<file path="src/rtl/bin2seg_fmt.sv">
// Binary to eight 7-segment digit patterns via iterative double-dabble plus one encode cycle.
// Define BIN2SEG_LZB_EN to enable leading-zero blanking of digits 7..1.
module bin2seg_fmt #(
    parameter int unsigned WIDTH = 27
) (
    input  logic             iCLK,
    input  logic             nRST,
    input  logic             iLOAD,
    input  logic [WIDTH-1:0] iVALUE,
    input  logic [7:0]       iDP,
    output logic             oBUSY,
    output logic             oDONE,
    output logic [7:0]       oSEG7,
    output logic [7:0]       oSEG6,
    output logic [7:0]       oSEG5,
    output logic [7:0]       oSEG4,
    output logic [7:0]       oSEG3,
    output logic [7:0]       oSEG2,
    output logic [7:0]       oSEG1,
    output logic [7:0]       oSEG0
);

    typedef enum logic [1:0] {StIdle, StShift, StEncode} stateT;

    localparam int unsigned CntW = 6;
    localparam logic [63:0] MaxShown = 64'd99_999_999;
    localparam logic [7:0]  DashPat  = 8'b0000_0010;

    stateT             stateQ, stateD;
    logic [WIDTH-1:0]  shiftQ, shiftD;
    logic [31:0]       bcdQ, bcdD, bcdAdj;
    logic [CntW-1:0]   cntQ, cntD;
    logic [7:0]        dpQ, dpD;
    logic              ovfQ, ovfD;
    logic              doneQ, doneD;
    logic [7:0][7:0]   segQ, segD, segNew;

    function automatic logic [6:0] encodeDigit(input logic [3:0] nib);
        case (nib)
            4'd0:    encodeDigit = 7'b1111110;
            4'd1:    encodeDigit = 7'b0110000;
            4'd2:    encodeDigit = 7'b1101101;
            4'd3:    encodeDigit = 7'b1111001;
            4'd4:    encodeDigit = 7'b0110011;
            4'd5:    encodeDigit = 7'b1011011;
            4'd6:    encodeDigit = 7'b1011111;
            4'd7:    encodeDigit = 7'b1110000;
            4'd8:    encodeDigit = 7'b1111111;
            4'd9:    encodeDigit = 7'b1111011;
            default: encodeDigit = 7'b0000000;
        endcase
    endfunction

    // Add-3 correction applied to every nibble before the shift.
    always_comb begin
        bcdAdj = '0;
        for (int i = 0; i < 8; i++) begin
            if (bcdQ[4*i +: 4] >= 4'd5) begin
                bcdAdj[4*i +: 4] = bcdQ[4*i +: 4] + 4'd3;
            end else begin
                bcdAdj[4*i +: 4] = bcdQ[4*i +: 4];
            end
        end
    end

    // Walk from the leftmost digit so the blanking run stops at the first nonzero nibble.
    always_comb begin
        logic [3:0] nib;
        logic [6:0] pat;
`ifdef BIN2SEG_LZB_EN
        logic       leadZero;
        leadZero = 1'b1;
`endif
        nib    = '0;
        pat    = '0;
        segNew = '0;
        for (int n = 7; n >= 0; n--) begin
            nib = bcdQ[4*n +: 4];
            pat = encodeDigit(nib);
`ifdef BIN2SEG_LZB_EN
            if (n != 0) begin
                leadZero = leadZero && (nib == 4'd0);
                if (leadZero) begin
                    pat = 7'b0000000;
                end
            end
`endif
            segNew[n] = ovfQ ? DashPat : {pat, dpQ[n]};
        end
    end

    always_comb begin
        stateD = stateQ;
        shiftD = shiftQ;
        bcdD   = bcdQ;
        cntD   = cntQ;
        dpD    = dpQ;
        ovfD   = ovfQ;
        doneD  = 1'b0;
        segD   = segQ;
        case (stateQ)
            StIdle: begin
                if (iLOAD) begin
                    shiftD = iVALUE;
                    dpD    = iDP;
                    bcdD   = '0;
                    cntD   = '0;
                    ovfD   = {{(64-WIDTH){1'b0}}, iVALUE} > MaxShown;
                    stateD = StShift;
                end
            end
            StShift: begin
                // Bits shifted out of the top nibble are lost; only reachable with ovf set.
                bcdD   = {bcdAdj[30:0], shiftQ[WIDTH-1]};
                shiftD = {shiftQ[WIDTH-2:0], 1'b0};
                cntD   = cntQ + CntW'(1);
                if (cntQ == CntW'(WIDTH - 1)) begin
                    stateD = StEncode;
                end
            end
            StEncode: begin
                segD   = segNew;
                doneD  = 1'b1;
                stateD = StIdle;
            end
            default: stateD = StIdle;
        endcase
    end

    always_ff @(posedge iCLK or negedge nRST) begin
        if (!nRST) begin
            stateQ <= StIdle;
            shiftQ <= '0;
            bcdQ   <= '0;
            cntQ   <= '0;
            dpQ    <= '0;
            ovfQ   <= 1'b0;
            doneQ  <= 1'b0;
            segQ   <= '0;
        end else begin
            stateQ <= stateD;
            shiftQ <= shiftD;
            bcdQ   <= bcdD;
            cntQ   <= cntD;
            dpQ    <= dpD;
            ovfQ   <= ovfD;
            doneQ  <= doneD;
            segQ   <= segD;
        end
    end

    assign oBUSY = (stateQ != StIdle);
    assign oDONE = doneQ;
    assign oSEG7 = segQ[7];
    assign oSEG6 = segQ[6];
    assign oSEG5 = segQ[5];
    assign oSEG4 = segQ[4];
    assign oSEG3 = segQ[3];
    assign oSEG2 = segQ[2];
    assign oSEG1 = segQ[1];
    assign oSEG0 = segQ[0];

endmodule

</file>
<file path="config.mk">
export PLATFORM = asap7
export DESIGN_NAME = bin2seg_fmt
export DESIGN_NICKNAME = d
export VERILOG_FILES = /design/src/rtl/bin2seg_fmt.sv
export SDC_FILE = /design/constraint.sdc
export NUM_CORES = 1
export LEC_CHECK = 0
export BUFFER_PORTS_ARGS = -buffer_cell BUFx2_ASAP7_75t_R
export CORE_UTILIZATION = 54
export CORNER = TC
export CTS_BUF_LIST = BUFx2_ASAP7_75t_R BUFx4_ASAP7_75t_R BUFx8_ASAP7_75t_R
export DETAILED_ROUTE_END_ITERATION = 6
export PLACE_DENSITY_LB_ADDON = 0.05
export REMOVE_ABC_BUFFERS = 1
export SLEW_MARGIN = 20
export SYNTH_ARGS = -nofsm -noshare
export SYNTH_HDL_FRONTEND = slang
export SYNTH_SLANG_ARGS = --single-unit
</file>
<file path="constraint.sdc">
# times in ps, capacitances in fF
create_clock -name iCLK -period 260 [get_ports iCLK]
set_input_delay 78 -clock iCLK [delete_from_list [all_inputs] [get_ports iCLK]]
set_output_delay 78 -clock iCLK [all_outputs]
set_load 1 [all_outputs]
</file>
Yosys cells after proc, flatten, opt, wreduce, memory -nomap -nowiden. Memory sizes are Yosys's and may differ from the RTL's. Index checks and enable logic that the tools add are counted.

Bits of input ports: 38. Output and inout port bits: 66. ROM bits: 896. Bits in latches: 0. Logic and storage cells: 78. RAM bits: 0. Memories kept: 8. Register bits: 141.

Bitwise logic cells: 0. Shift operators: 0. Muxes and demuxes: 26. Reductions and logical operators: 6. Multiply operators: 0. Eq/ne operators: 5. $lt $le $gt $ge: 9. $add $sub $neg: 9. Divide/modulo/power cells: 0.

Memory list: (no name shown) (depth 16, width 7, read ports 1, clocked after memory_dff 0, wr ports 0, RTL line 39) `case (nib)`; (no name shown) (depth 16, width 7, read ports 1, clocked after memory_dff 0, wr ports 0, RTL line 39); (no name shown) (depth 16, width 7, read ports 1, clocked after memory_dff 0, wr ports 0, RTL line 39); (no name shown) (depth 16, width 7, read ports 1, clocked after memory_dff 0, wr ports 0, RTL line 39); (no name shown) (depth 16, width 7, read ports 1, clocked after memory_dff 0, wr ports 0, RTL line 39); (no name shown) (depth 16, width 7, read ports 1, clocked after memory_dff 0, wr ports 0, RTL line 39); 2 more memories.

Operator list (number): $mux W8 (8); $pmux W32 S2 (1); $pmux W27 S2 (1); $ge A4 B3 Y1 const B (8); $mux W32 (1); $add A4 B2 Y4 const B (7); $mux W4 (7); $gt A27 B27 Y1 const B (1); $mux W27 (1); $pmux W6 S2 (1); $add A6 B1 Y6 const B (1); $eq A6 B5 Y1 const B (1); $mux W6 (1); $reduce_and A2 Y1 (3); $mux W2 (2); $ne A2 B2 Y1 const B (2); $pmux W2 S2 (1); $reduce_bool A2 Y1 (2); $add A3 B2 Y3 const B (1); $mux W3 (1); $eq A2 B1 Y1 const B (1); $eq A2 B2 Y1 const B (1); $logic_not A2 Y1 (1); $mux W1 (1).

Depth between registers and ports, before layout. Gate-level depths: netlist of run 1.

Word-level depth: 3. Depth in mapped cells: 7. Gate-level depth less buffers: 5.

Least setup slack after synthesis of run 1. No wires, ideal clock.

Path type: register to output. Start point: reg stateQ[1]. End point: out oBUSY. Path slack: 14.2 ps. Data arrival time: 167.8 ps. Path buffers: 3. Required time: 182.0 ps. Cell stages (with the launch flop): 5. Cell sequence: DFFASRHQNx1 > BUFx3 > BUFx2 > BUFx2 > NAND2x1.

Word-level cells in the longest chain between the ends: 1.

RTL lines: from (decl) (RTL line 29) `stateT stateQ, stateD;`; from (signal assigned) (RTL line 132) `stateQ <= StIdle;`; from (signal assigned) (RTL line 141) `stateQ <= stateD;`; $reduce_bool A2 Y1 (RTL line 152) `assign oBUSY = (stateQ != StIdle);`; to (decl) (RTL line 11) `output logic oBUSY,`.

No other way between the ends.

Worst setup path in the final report of run 1.
Start point: reg stateQ[0]. End point: out oBUSY.

The elaborated chain is that of the path after synthesis.

==> summary.md, run 1 <==
| Metric | Value |
|---|---|
| CP Class | `flop to output pin` |
| Placed cells | `1146` |
| Worst slew margin relative to its limit | `67.0%` |
| TritonCTS Buffers | `17` |
| Die height | `16.5 um` |
| Power Total | `approximately 3500 uW` |
| Reg area | `53.5 sq um` |
| Status | `finished with violations` |
| FILL cells | `1180` |
| CP bufs+invs | `2` |
| Yosys Warn Count | `1` |
| Hold_ws | `10.1 ps` |
| GP Congestion | `about 0.58` |
| Setup violators final | `9` |
| Final hold vios | `0` |
| CTS H-Tree Depth | `4` |
| Dpl hpwl | `1.57 mm` |
| Routed Antenna Nets | `0` |
| CP endpoint kind | `output pin` |
| Max Root-Sink Buffers | `2` |
| Crit path max-delay family | `flip-flops` |
| Routed wl M3 | `1.15 mm` |
| GRT Total Usage | `10.2%` |
| CTS tree | `built` |
| Final Core Density | `between 60% and 70%` |
| Type of the tightest min-delay check | `primary input to asynchronous set/reset pin` |
| Worst skew pair latency | `78 ps` |
| Starting Density | `about 55%` |
| Critical Path, Cell by Cell | `BUFx3 -> NAND2x2 -> BUFx3` |
| Final wirelength | `2.30 mm` |
| Post-route cell area | `about 140 sq um` |
| Nets | `1118` |
| Area share of the largest cell type after synthesis | `~47%` |
| Critical-path top delay cell | `DFFASRHQNx1` |
| Min Tclk post-route | `274 ps` |
| Largest area contributor in the netlist | `DFFASRHQNx1` |
| Least-Margin Pin Slew | `around 110 ps` |
| Peak VDD IR | `0.00819 V` |
| Largest net degree at the start of global routing | `48` |
| Number of global-route vias before repair | `7758` |
| DR WL/cell | `1.92 um` |
| M4 WL post-DR | `230 um` |
| CTS Sinks | `141` |
| Root buffer cell | `BUFx4` |
| MaxCap Viol Count | `0` |
| First-pass GRT wire length | `3.64 mm` |
| Pwr dens | `25600 nW/um^2` |
| IO Count | `about 100` |
| CP arrival | `196 ps` |
| Failing checks | `setup timing` |
| Layout cell share with drive strength beyond 1 | `31.4%` |
| Worst Path Max Fanout | `2` |
| Clock Skews | `4.71 ps` |
| RSZ-0062 raised after global routing | `yes` |
| Synthesis-to-layout area growth | `20.4%` |
| Largest cells by area after synthesis | `DFFASRHQNx1, AO21x1, AO32x1` |
| DR pass1 iterations | `3` |
| Syn Area/Cell | `roughly 0.14 sq um` |
| WP data required | `182 ps` |
| M2 Routed Length | `842 um` |
| Fin crit share | `106%` |
| Die area | `273 sq um` |
| Distinct cells, synth | `33` |
| Synth Register Bits | `141` |
| Slew Viols, Final | `0` |
| Multi-input logic area | `50.0 sq um` |
| Port Buffer Count | `103` |
| Vias per inst | `7.35` |
| Mapped Cells | `809` |
| Most frequent cell on the critical path | `BUFx3` |
| Die Wd | `~17 um` |
| Core ar. | `207 sq um` |
| Number of remaining DRC errors | `0` |
| Worst setup margin | `-14.3 ps` |
| Cell Area, Placed | `131 sq um` |
| Fmax | `3650 MHz` |
| Initial DRC Count | `275` |
| Sequential fraction of the synthesis area | `between 40% and 50%` |
| Remaining Overflow, GRT | `0` |
| Static Leak | `0.102 uW` |
| Antenna cells | `0` |
| Max incr delay on CP | `approximately 63 ps` |
| Non-filler cells in the finished layout | `1198` |
| Critical path startpoint category | `flop` |
| Synthesized area | `~110 sq um` |
| Worst-path clk slew | `18 ps` |
| FP Rows | `53` |
| Vias | `8802` |
## final timing paths
check | start | end | slack (ps) | depth (start not counted)
setup / recovery | stateQ[0]$_DFFE_PN0P_ | oBUSY | -14 | 3
hold / removal | nRST | oDONE$_DFF_PN0_ | 10 | 1
setup reg to reg | stateQ[1]$_DFFE_PN0P_ | shiftQ[11]$_DFFE_PN0P_ | -13 | 8
hold reg to reg | shiftQ[12]$_DFFE_PN0P_ | shiftQ[12]$_DFFE_PN0P_ | 57 | 1
max in group asynchronous | nRST | bcdQ[22]$_DFFE_PN0P_ | 151 | 2
min in group iCLK | iVALUE[0] | shiftQ[0]$_DFFE_PN0P_ | 18 | 2
## cell usage after synthesis, drive strengths merged
master / n
DFFASRHQN: 141
AO21: 113
INV: 111
BUF: 70
AO32: 48
NAND2: 47
OA211: 44
OA21: 43
OR3: 31
AOI21: 26
OR2: 25
AO22: 23
AND3: 20
OAI21: 20
NOR2: 9
OAI22: 9
AND4: 8
XNOR2: 7
AND2: 4
OR4: 3
AND5: 2
AO221: 1
AO222: 1
NOR3: 1
TIEHI: 1
XOR2: 1
## metrics by stage
step | TNS, ps | setup slack, ps
3_3_place_gp | -7.07 | -7.07
4_1_cts | -16.2 | -16.2
5_1_grt | -246 | -22.8
2_1_floorplan | -17699 | -200
6_report | -104 | -14.3
3_5_place_dp | -8.80 | -8.80
## routing by layer
| metal | track usage (%) | share of wire (%) | up-vias |
|---|---|---|---|
| M1 | - | - | 3243 |
| M2 | 23.9 | 37 | 4949 |
| M3 | 20.6 | 50 | 533 |
| M4 | 2.83 | 10 | 77 |
| M5 | 2.83 | 3.4 | 0 |
| M6 | 0 | 0 | 0 |
| M7 | 0 | 0 | - |
## layout by cell type, fill, tap and decap left out, types with 26 or more instances in the layout
cell / netlist / routed
BUFx2: 51 / 101
OA211x2: 44 / 44
OR3x1: 31 / 31
INVx1: 109 / 109
NAND2x1: 46 / 45
OA21x2: 43 / 44
DFFASRHQNx1: 141 / 141
AOI21x1: 26 / 26
AO32x1: 48 / 48
BUFx3: 11 / 61
AO21x1: 113 / 113
TIEHIx1: 1 / 141
## final cells by class
type	count	area share [%]
Clock buffer	19	2.37
Clock inverter	12	0.627
Inverter	111	3.59
Multi-Input combinational cell	487	36.4
Sequential cell	141	38.9
Tap cell	106	2.25
Tie cell	141	4.49
Timing Repair Buffer	181	11.3
## flip-flops by register name, indices dropped and copies added, names as in the netlist
name	cells
ovfQ	1
dpQ	8
oSEG4	8
oSEG5	8
stateQ	2
oSEG0	8
shiftQ	27
cntQ	6
bcdQ	32
oSEG1	8
oSEG2	8
oSEG3	8
oSEG6	8
oDONE	1
oSEG7	8
## cells by family after synthesis
logic type                count (synthesis)  share of synthesized area [%]
and+or+nand+nor                         150                           11.8
buffers and inverters                   181                           9.40
xor gates and xnor gates                  8                           1.13
DFF                                     141                           46.9
AOI/OAI and AO/OA                       328                           30.7
other                                     1                         0.0384
## power breakdown
part	internal (uW)	switching, uW	total (uW)
clock	255	244	499
combinational	1030	913	1940
sequential	858	214	1070
## timing repair
action,in CTS,in global routing
pin swaps,1,1
gates cloned,0,4
setup buffers,3,14
gates resized for setup,5,10
endpoints found under the hold margin,0,0
endpoints found under the setup margin,1,48
hold buffers,0,0
No activity file was read; power rests on OpenSTA's default activity.
==> inputs of run 2 (changes only) <==
==> constraint.sdc (replaced) <==
# times in ps, capacitances in fF
create_clock -name iCLK -period 260 [get_ports iCLK]
set_input_delay 52 -clock iCLK [delete_from_list [all_inputs] [get_ports iCLK]]
set_output_delay 52 -clock iCLK [all_outputs]
set_load 1 [all_outputs]
==> summary.md, run 2 (synthesis results as in run 1) <==
| Metric | Value |
|---|---|
| Status | `finished with violations` |
| Failing checks | `setup timing` |
| DR pass1 iterations | `5 (+2)` |
| Routed wl M3 | `1.19 mm (+3.1%)` |
| Fmax | `3790 MHz (+3.9%)` |
| Final wirelength | `2.29 mm (-0.39%)` |
| Number of global-route vias before repair | `7906 (+1.9%)` |
| Critical path startpoint category | `flop` |
| Setup tns final | `-12.5 ps (+91.1 ps)` |
| Vias per inst | `7.21 (-1.9%)` |
| Peak VDD IR | `0.00702 V (-14%)` |
| Dpl hpwl | `1.60 mm (+1.9%)` |
| Fin crit share | `102% (-4.0 points)` |
| Die Wd | `16.5 um (unchanged)` |
| Final hold vios | `0 (unchanged)` |
| MaxCap Viol Count | `0 (unchanged)` |
| Setup violators final | `5 (-4)` |
| CTS tree | `built` |
| Slew Viols, Final | `0 (unchanged)` |
| Die height | `16.5 um (unchanged)` |
| Worst slew margin relative to its limit | `70.2% (+3.2 points)` |
| Pwr dens | `25500 nW/um^2 (-0.60%)` |
| Clock Skews | `4.58 ps (-0.130 ps)` |
| First-pass GRT wire length | `3.75 mm (+2.9%)` |
| FP Rows | `53 (unchanged)` |
| Type of the tightest min-delay check | `primary input to flop` |
| CTS H-Tree Depth | `4 (unchanged)` |
| M2 Routed Length | `837 um (-0.59%)` |
| WP data required | `319 ps (+137 ps)` |
| Max Root-Sink Buffers | `2 (unchanged)` |
| Antenna cells | `0 (unchanged)` |
| Core ar. | `207 sq um (unchanged)` |
| CP arrival | `323 ps (+127 ps)` |
| Reg-to-Reg Start | `stateQ[1]$_DFFE_PN0P_` |
| Nets | `1118 (unchanged)` |
| DR WL/cell | `1.91 um (-0.39%)` |
| RSZ-0062 raised after global routing | `yes` |
| Critical path destination | `oSEG2[4]$_DFFE_PN0P_` |
| Worst Path Max Fanout | `47 (+45)` |
| Port Buffer Count | `103 (unchanged)` |
| CTS Sinks | `141 (unchanged)` |
| TritonCTS Buffers | `17 (unchanged)` |
| Largest net degree at the start of global routing | `48 (unchanged)` |
| Worst-path clk slew | `17 ps (about the same)` |
| Commonest non-fill, non-tap cells in the layout | `DFFASRHQNx1, TIEHIx1, BUFx2` |
| IO Count | `104 (unchanged)` |
| Slack of the worst reg-to-reg path | `-4 ps (+9 ps)` |
| Initial DRC Count | `224 (-19%)` |
| Die area | `273 sq um (unchanged)` |
| Vias | `8633 (-1.9%)` |
| Layout cell share with drive strength beyond 1 | `31.5% (+0.092 points)` |
| CP endpoint kind | `flop` |
| Setup crit start | `stateQ[1]$_DFFE_PN0P_` |
| Root buffer cell | `BUFx4` |
| M4 WL post-DR | `193 um (-16%)` |
| Starting Density | `55.0% (unchanged)` |
| GP Congestion | `0.569 (-1.0%)` |
| Largest regs | `bcdQ: 32 flops, shiftQ: 27 flops` |
| Worst r2r path cells | `5 (-3)` |
| Worst r2r dst | `oSEG2[4]$_DFFE_PN0P_` |
| Remaining Overflow, GRT | `0 (unchanged)` |
| Static Leak | `0.101 uW (-1.4%)` |
| Most flop-heavy register | `bcdQ` |
| Synthesis-to-layout area growth | `20.2%` |
| Max FFs per register | `32 (unchanged)` |
| CP Class | `flop to flop` |
| Number of remaining DRC errors | `0 (unchanged)` |
| Least-Margin Pin Slew | `95.3 ps (-10.2 ps)` |
| Worst skew pair latency | `78 ps (about the same)` |
| GRT Total Usage | `10.6% (+0.35 points)` |
| Power Total | `3490 uW (-0.75%)` |
| Routed Antenna Nets | `0 (unchanged)` |
| Min Tclk post-route | `264 ps (-10.4 ps)` |
| Worst setup margin | `-3.98 ps (+10.4 ps)` |
[run 2: cell types whose count changed in the layout (fill, tap and decap cells not counted)]
cell / previous run / this run
BUFx12f: 1 / 0
BUFx2: 101 / 114
BUFx3: 61 / 49
BUFx4f: 2 / 1
BUFx6f: 14 / 16
INVx2: 7 / 6
INVx3: 3 / 4
NAND2x1: 45 / 44
NAND2x2: 2 / 3
OA21x2: 44 / 43
[run 2: worst min-delay path by stage]
stage / startpoint / end / depth (start not counted)
floorplan: nRST / bcdQ[0]$_DFFE_PN0P_ / 0
global placement: shiftQ[11]$_DFFE_PN0P_ / shiftQ[11]$_DFFE_PN0P_ / 1
detailed placement: shiftQ[11]$_DFFE_PN0P_ / shiftQ[11]$_DFFE_PN0P_ / 1
CTS: nRST / oSEG2[0]$_DFFE_PN0P_ / 2
global route: iDP[1] / dpQ[1]$_DFFE_PN0P_ / 3
finish: iVALUE[0] / shiftQ[0]$_DFFE_PN0P_ / 3
[run 2: area by class of cell]
| class | count | area [sq um] |
|---|---|---|
| fill | 1168 | 70.1 |
| sequential | 141 | 53.5 |
| timing repair buffer | 182 | 15.4 |
| multi-input combinational | 486 | 49.9 |
| clock inverter | 12 | 0.860 |
| inverter | 111 | 4.94 |
| tap | 106 | 3.09 |
| clock buffer | 19 | 3.25 |
| tie | 141 | 6.17 |
[run 2: critical path: stages (launching register included)]
cell	delay, ps
DFFASRHQNx1	70
INVx1	38
AND3x1	34
BUFx6f	36
OA21x2	31
AO32x1	24
[run 2: metal layers]
layer  global-route usage (%)  vias up  part of all wire [%]
M6                          0        0                     0
M5                       2.67        0                   3.3
M4                       2.58       82                   8.4
M2                       23.9     4819                    37
M1                          -     3241                     -
M7                          0        -                     0
M3                       22.4      491                    52
[run 2: report_power, final]
part	switching (uW)	internal (uW)	leakage, uW
clock	245	255	0.00531
combinational	902	1010	0.0733
sequential	215	858	0.0221
[run 2: metrics by stage]
stage	worst slack [ps]	util, %	cell area, sq um	instances	hold WS (ps)
after floorplan	-200	-	114	879	30.8
after global placement	3.17	63.2	131	1148	56.4
after detailed placement	0.290	63.2	131	1148	57.0
after CTS	-15.5	65.9	136	1194	2.44
after global routing	-7.15	66.2	137	1198	4.41
final	-3.98	66.2	137	1198	9.85
[run 2: repair_timing]
| item | CTS | global route |
|---|---|---|
| setup endpoints to repair | 9 | 11 |
| setup buffers | 3 | 3 |
| pin swaps | 1 | 0 |
| gates resized for setup | 4 | 6 |
| cloned | 2 | 0 |
| hold buffers | 10 | 1 |
| hold endpoints to repair | 37 | 5 |
==> inputs of run 3 (changes only) <==
--- a/config.mk
+++ b/config.mk
@@ -6,7 +6,9 @@
 export NUM_CORES = 1
 export LEC_CHECK = 0
 export BUFFER_PORTS_ARGS = -buffer_cell BUFx2_ASAP7_75t_R
-export CORE_UTILIZATION = 54
+export CELL_PAD_IN_SITES_DETAIL_PLACEMENT = 0
+export CELL_PAD_IN_SITES_GLOBAL_PLACEMENT = 1
+export CORE_UTILIZATION = 40
 export CORNER = TC
 export CTS_BUF_LIST = BUFx2_ASAP7_75t_R BUFx4_ASAP7_75t_R BUFx8_ASAP7_75t_R
 export DETAILED_ROUTE_END_ITERATION = 6
==> summary.md, run 3 (synthesis results as in run 1) <==
| Metric | Value |
|---|---|
| CTS tree | `built` |
| Routed wl M3 | `1.23 mm (+4.1%)` |
| Clock Skews | `4.64 ps (+0.0636 ps)` |
| Die Wd | `18.9 um (+14%)` |
| Port Buffer Count | `103 (unchanged)` |
| MaxCap Viol Count | `0 (unchanged)` |
| Setup violators final | `0 (-5)` |
| Static Leak | `0.102 uW (+1.8%)` |
| TritonCTS Buffers | `17 (unchanged)` |
| FILL cells | `1653 (+42%)` |
| FP Rows | `62 (+17%)` |
| Most frequent cell on the critical path | `BUFx3` |
| Worst slew margin relative to its limit | `63.9% (-6.3 points)` |
| Final wirelength | `2.50 mm (+9.0%)` |
| Vias per inst | `7.05 (-2.2%)` |
| Worst-path clk slew | `18 ps (about the same)` |
| Layout cell share with drive strength beyond 1 | `31.8% (+0.31 points)` |
| CTS Sinks | `141 (unchanged)` |
| GRT Total Usage | `8.54% (-2.0 points)` |
| Critical Path, Cell by Cell | `BUFx3 -> BUFx3 -> AND2x2 -> BUFx4f -> AND4x1 -> AO21x1` |
| CTS H-Tree Depth | `4 (unchanged)` |
| Fin crit share | `97.9% (-3.6 points)` |
| Critical-path top delay cell | `DFFASRHQNx1` |
| Core ar. | `282 sq um (+36%)` |
| Hold_ws | `3.54 ps (-6.30 ps)` |
| Status | `completed` |
| Final hold vios | `0 (unchanged)` |
| Die height | `18.9 um (+14%)` |
| Largest net degree at the start of global routing | `41 (-15%)` |
| DR pass1 iterations | `4 (-1)` |
| Antenna cells | `0 (unchanged)` |
| M2 Routed Length | `1.04 mm (+24%)` |
| Dpl hpwl | `1.75 mm (+9.4%)` |
| CP Class | `flop to flop` |
| Type of the tightest min-delay check | `primary input to asynchronous set/reset pin` |
| Number of global-route vias before repair | `7762 (-1.8%)` |
| GP Congestion | `0.539 (-5.3%)` |
| Number of remaining DRC errors | `0 (unchanged)` |
| DR WL/cell | `2.05 um (+6.9%)` |
| Max FFs per register | `32 (unchanged)` |
| Commonest non-fill, non-tap cells in the layout | `DFFASRHQNx1, TIEHIx1, AO21x1` |
| Max Root-Sink Buffers | `2 (unchanged)` |
| Vias | `8606 (-0.31%)` |
| Die area | `357 sq um (+30%)` |
| Root buffer cell | `BUFx4` |
| Pwr dens | `25700 nW/um^2 (+1.0%)` |
| Largest regs | `bcdQ: 32 flops, shiftQ: 27 flops` |
| Worst skew pair latency | `79 ps (about the same)` |
| Max incr delay on CP | `76 ps (+6 ps)` |
| Final Core Density | `49.2% (-17 points)` |
| Starting Density | `40.4% (-15 points)` |
| Peak VDD IR | `0.00627 V (-11%)` |
| Worst Path Max Fanout | `9 (-81%)` |
| Most flop-heavy register | `bcdQ` |
| Synthesis-to-layout area growth | `21.6%` |
| CP arrival | `315 ps (-8 ps)` |
| First-pass GRT wire length | `3.97 mm (+5.8%)` |
| Initial DRC Count | `252 (+13%)` |
| CP endpoint kind | `flop` |
| Fmax | `3930 MHz (+3.7%)` |
| Min Tclk post-route | `255 ps (-9.32 ps)` |
| M4 WL post-DR | `166 um (-14%)` |
| Critical path startpoint category | `flop` |
| Setup tns final | `0 ps (+12.5 ps)` |
| Remaining Overflow, GRT | `0 (unchanged)` |
| Slew Viols, Final | `0 (unchanged)` |
| Routed Antenna Nets | `0 (unchanged)` |
| Nets | `1122 (+0.36%)` |
| RSZ-0062 raised after global routing | `yes` |
| IO Count | `104 (unchanged)` |
| Least-Margin Pin Slew | `115 ps (+20.2 ps)` |
| WP data required | `320 ps (about the same)` |
==> run 3: changes by cell type in the layout (fill, tap and decap cells not counted), sizes merged <==
cell and change:
BUF +5, INV -1, OA21 +1
==> run 3: final cells by class <==
class / instances / area (sq um) / area share, %
repair buffers: 185 / 15.9 / 11.5
inverters: 111 / 4.93 / 3.55
flip-flops and latches: 141 / 53.5 / 38.6
clock inverters: 11 / 1.04 / 0.747
tie cells: 141 / 6.17 / 4.45
multi-input cells: 487 / 50.0 / 36.1
clock buffers: 21 / 3.50 / 2.52
well taps: 124 / 3.62 / 2.61
==> run 3: through the flow <==
| step | cell area, sq um | setup slack [ps] | instances | power [uW] |
|---|---|---|---|---|
| 2_1_floorplan | 114 | -200 | 879 | 2550 |
| 3_3_place_gp | 133 | 9.15 | 1176 | 3010 |
| 3_5_place_dp | 133 | 5.03 | 1176 | 3010 |
| 4_1_cts | 138 | 0.981 | 1220 | 3570 |
| 5_1_grt | 139 | -4.01 | 1221 | 3710 |
| 6_report | 139 | 5.34 | 1221 | 3560 |
==> run 3: final timing paths <==
path / from / end / slack (ps) / depth (start not counted)
min in group iCLK: iVALUE[0] / shiftQ[0]$_DFFE_PN0P_ / 9 / 3
max in group asynchronous: nRST / oSEG1[3]$_DFFE_PN0P_ / 164 / 3
worst min register to register: shiftQ[12]$_DFFE_PN0P_ / shiftQ[12]$_DFFE_PN0P_ / 56 / 1
worst max-delay path: stateQ[1]$_DFFE_PN0P_ / bcdQ[3]$_DFFE_PN0P_ / 5 / 6
worst max register to register: stateQ[1]$_DFFE_PN0P_ / bcdQ[3]$_DFFE_PN0P_ / 5 / 6
worst min-delay path: nRST / oDONE$_DFF_PN0_ / 4 / 2
==> run 3: metal layers <==
metal	vias up	track usage, %
M5	2	2.28
M4	79	2.31
M2	4893	20.2
M3	380	17.0
M6	0	0
M7	-	0
M1	3252	-
==> run 3: where the power goes <==
group          leakage, uW  internal (uW)  switching, uW
Sequential          0.0221            858            231
Combinational       0.0744           1030            897
Clock              0.00598            279            268
Total                0.102           2170           1400
==> run 3: worst max-delay path, delay by kind of cell, from the launching register on <==
| kind | cells | cell delay (ps) |
|---|---|---|
| and+or+nand+nor | 2 | 58 |
| DFF | 1 | 76 |
| buffers and inverters | 3 | 82 |
| AOI/OAI and AO/OA | 1 | 17 |
==> run 3: repair_timing <==
item                                   CTS  global route
hold buffers                            10             0
setup buffers                            2             0
gates resized for setup                  0             7
endpoints found under the hold margin   42             0
cloned                                   0             1
setup endpoints to repair                1             7
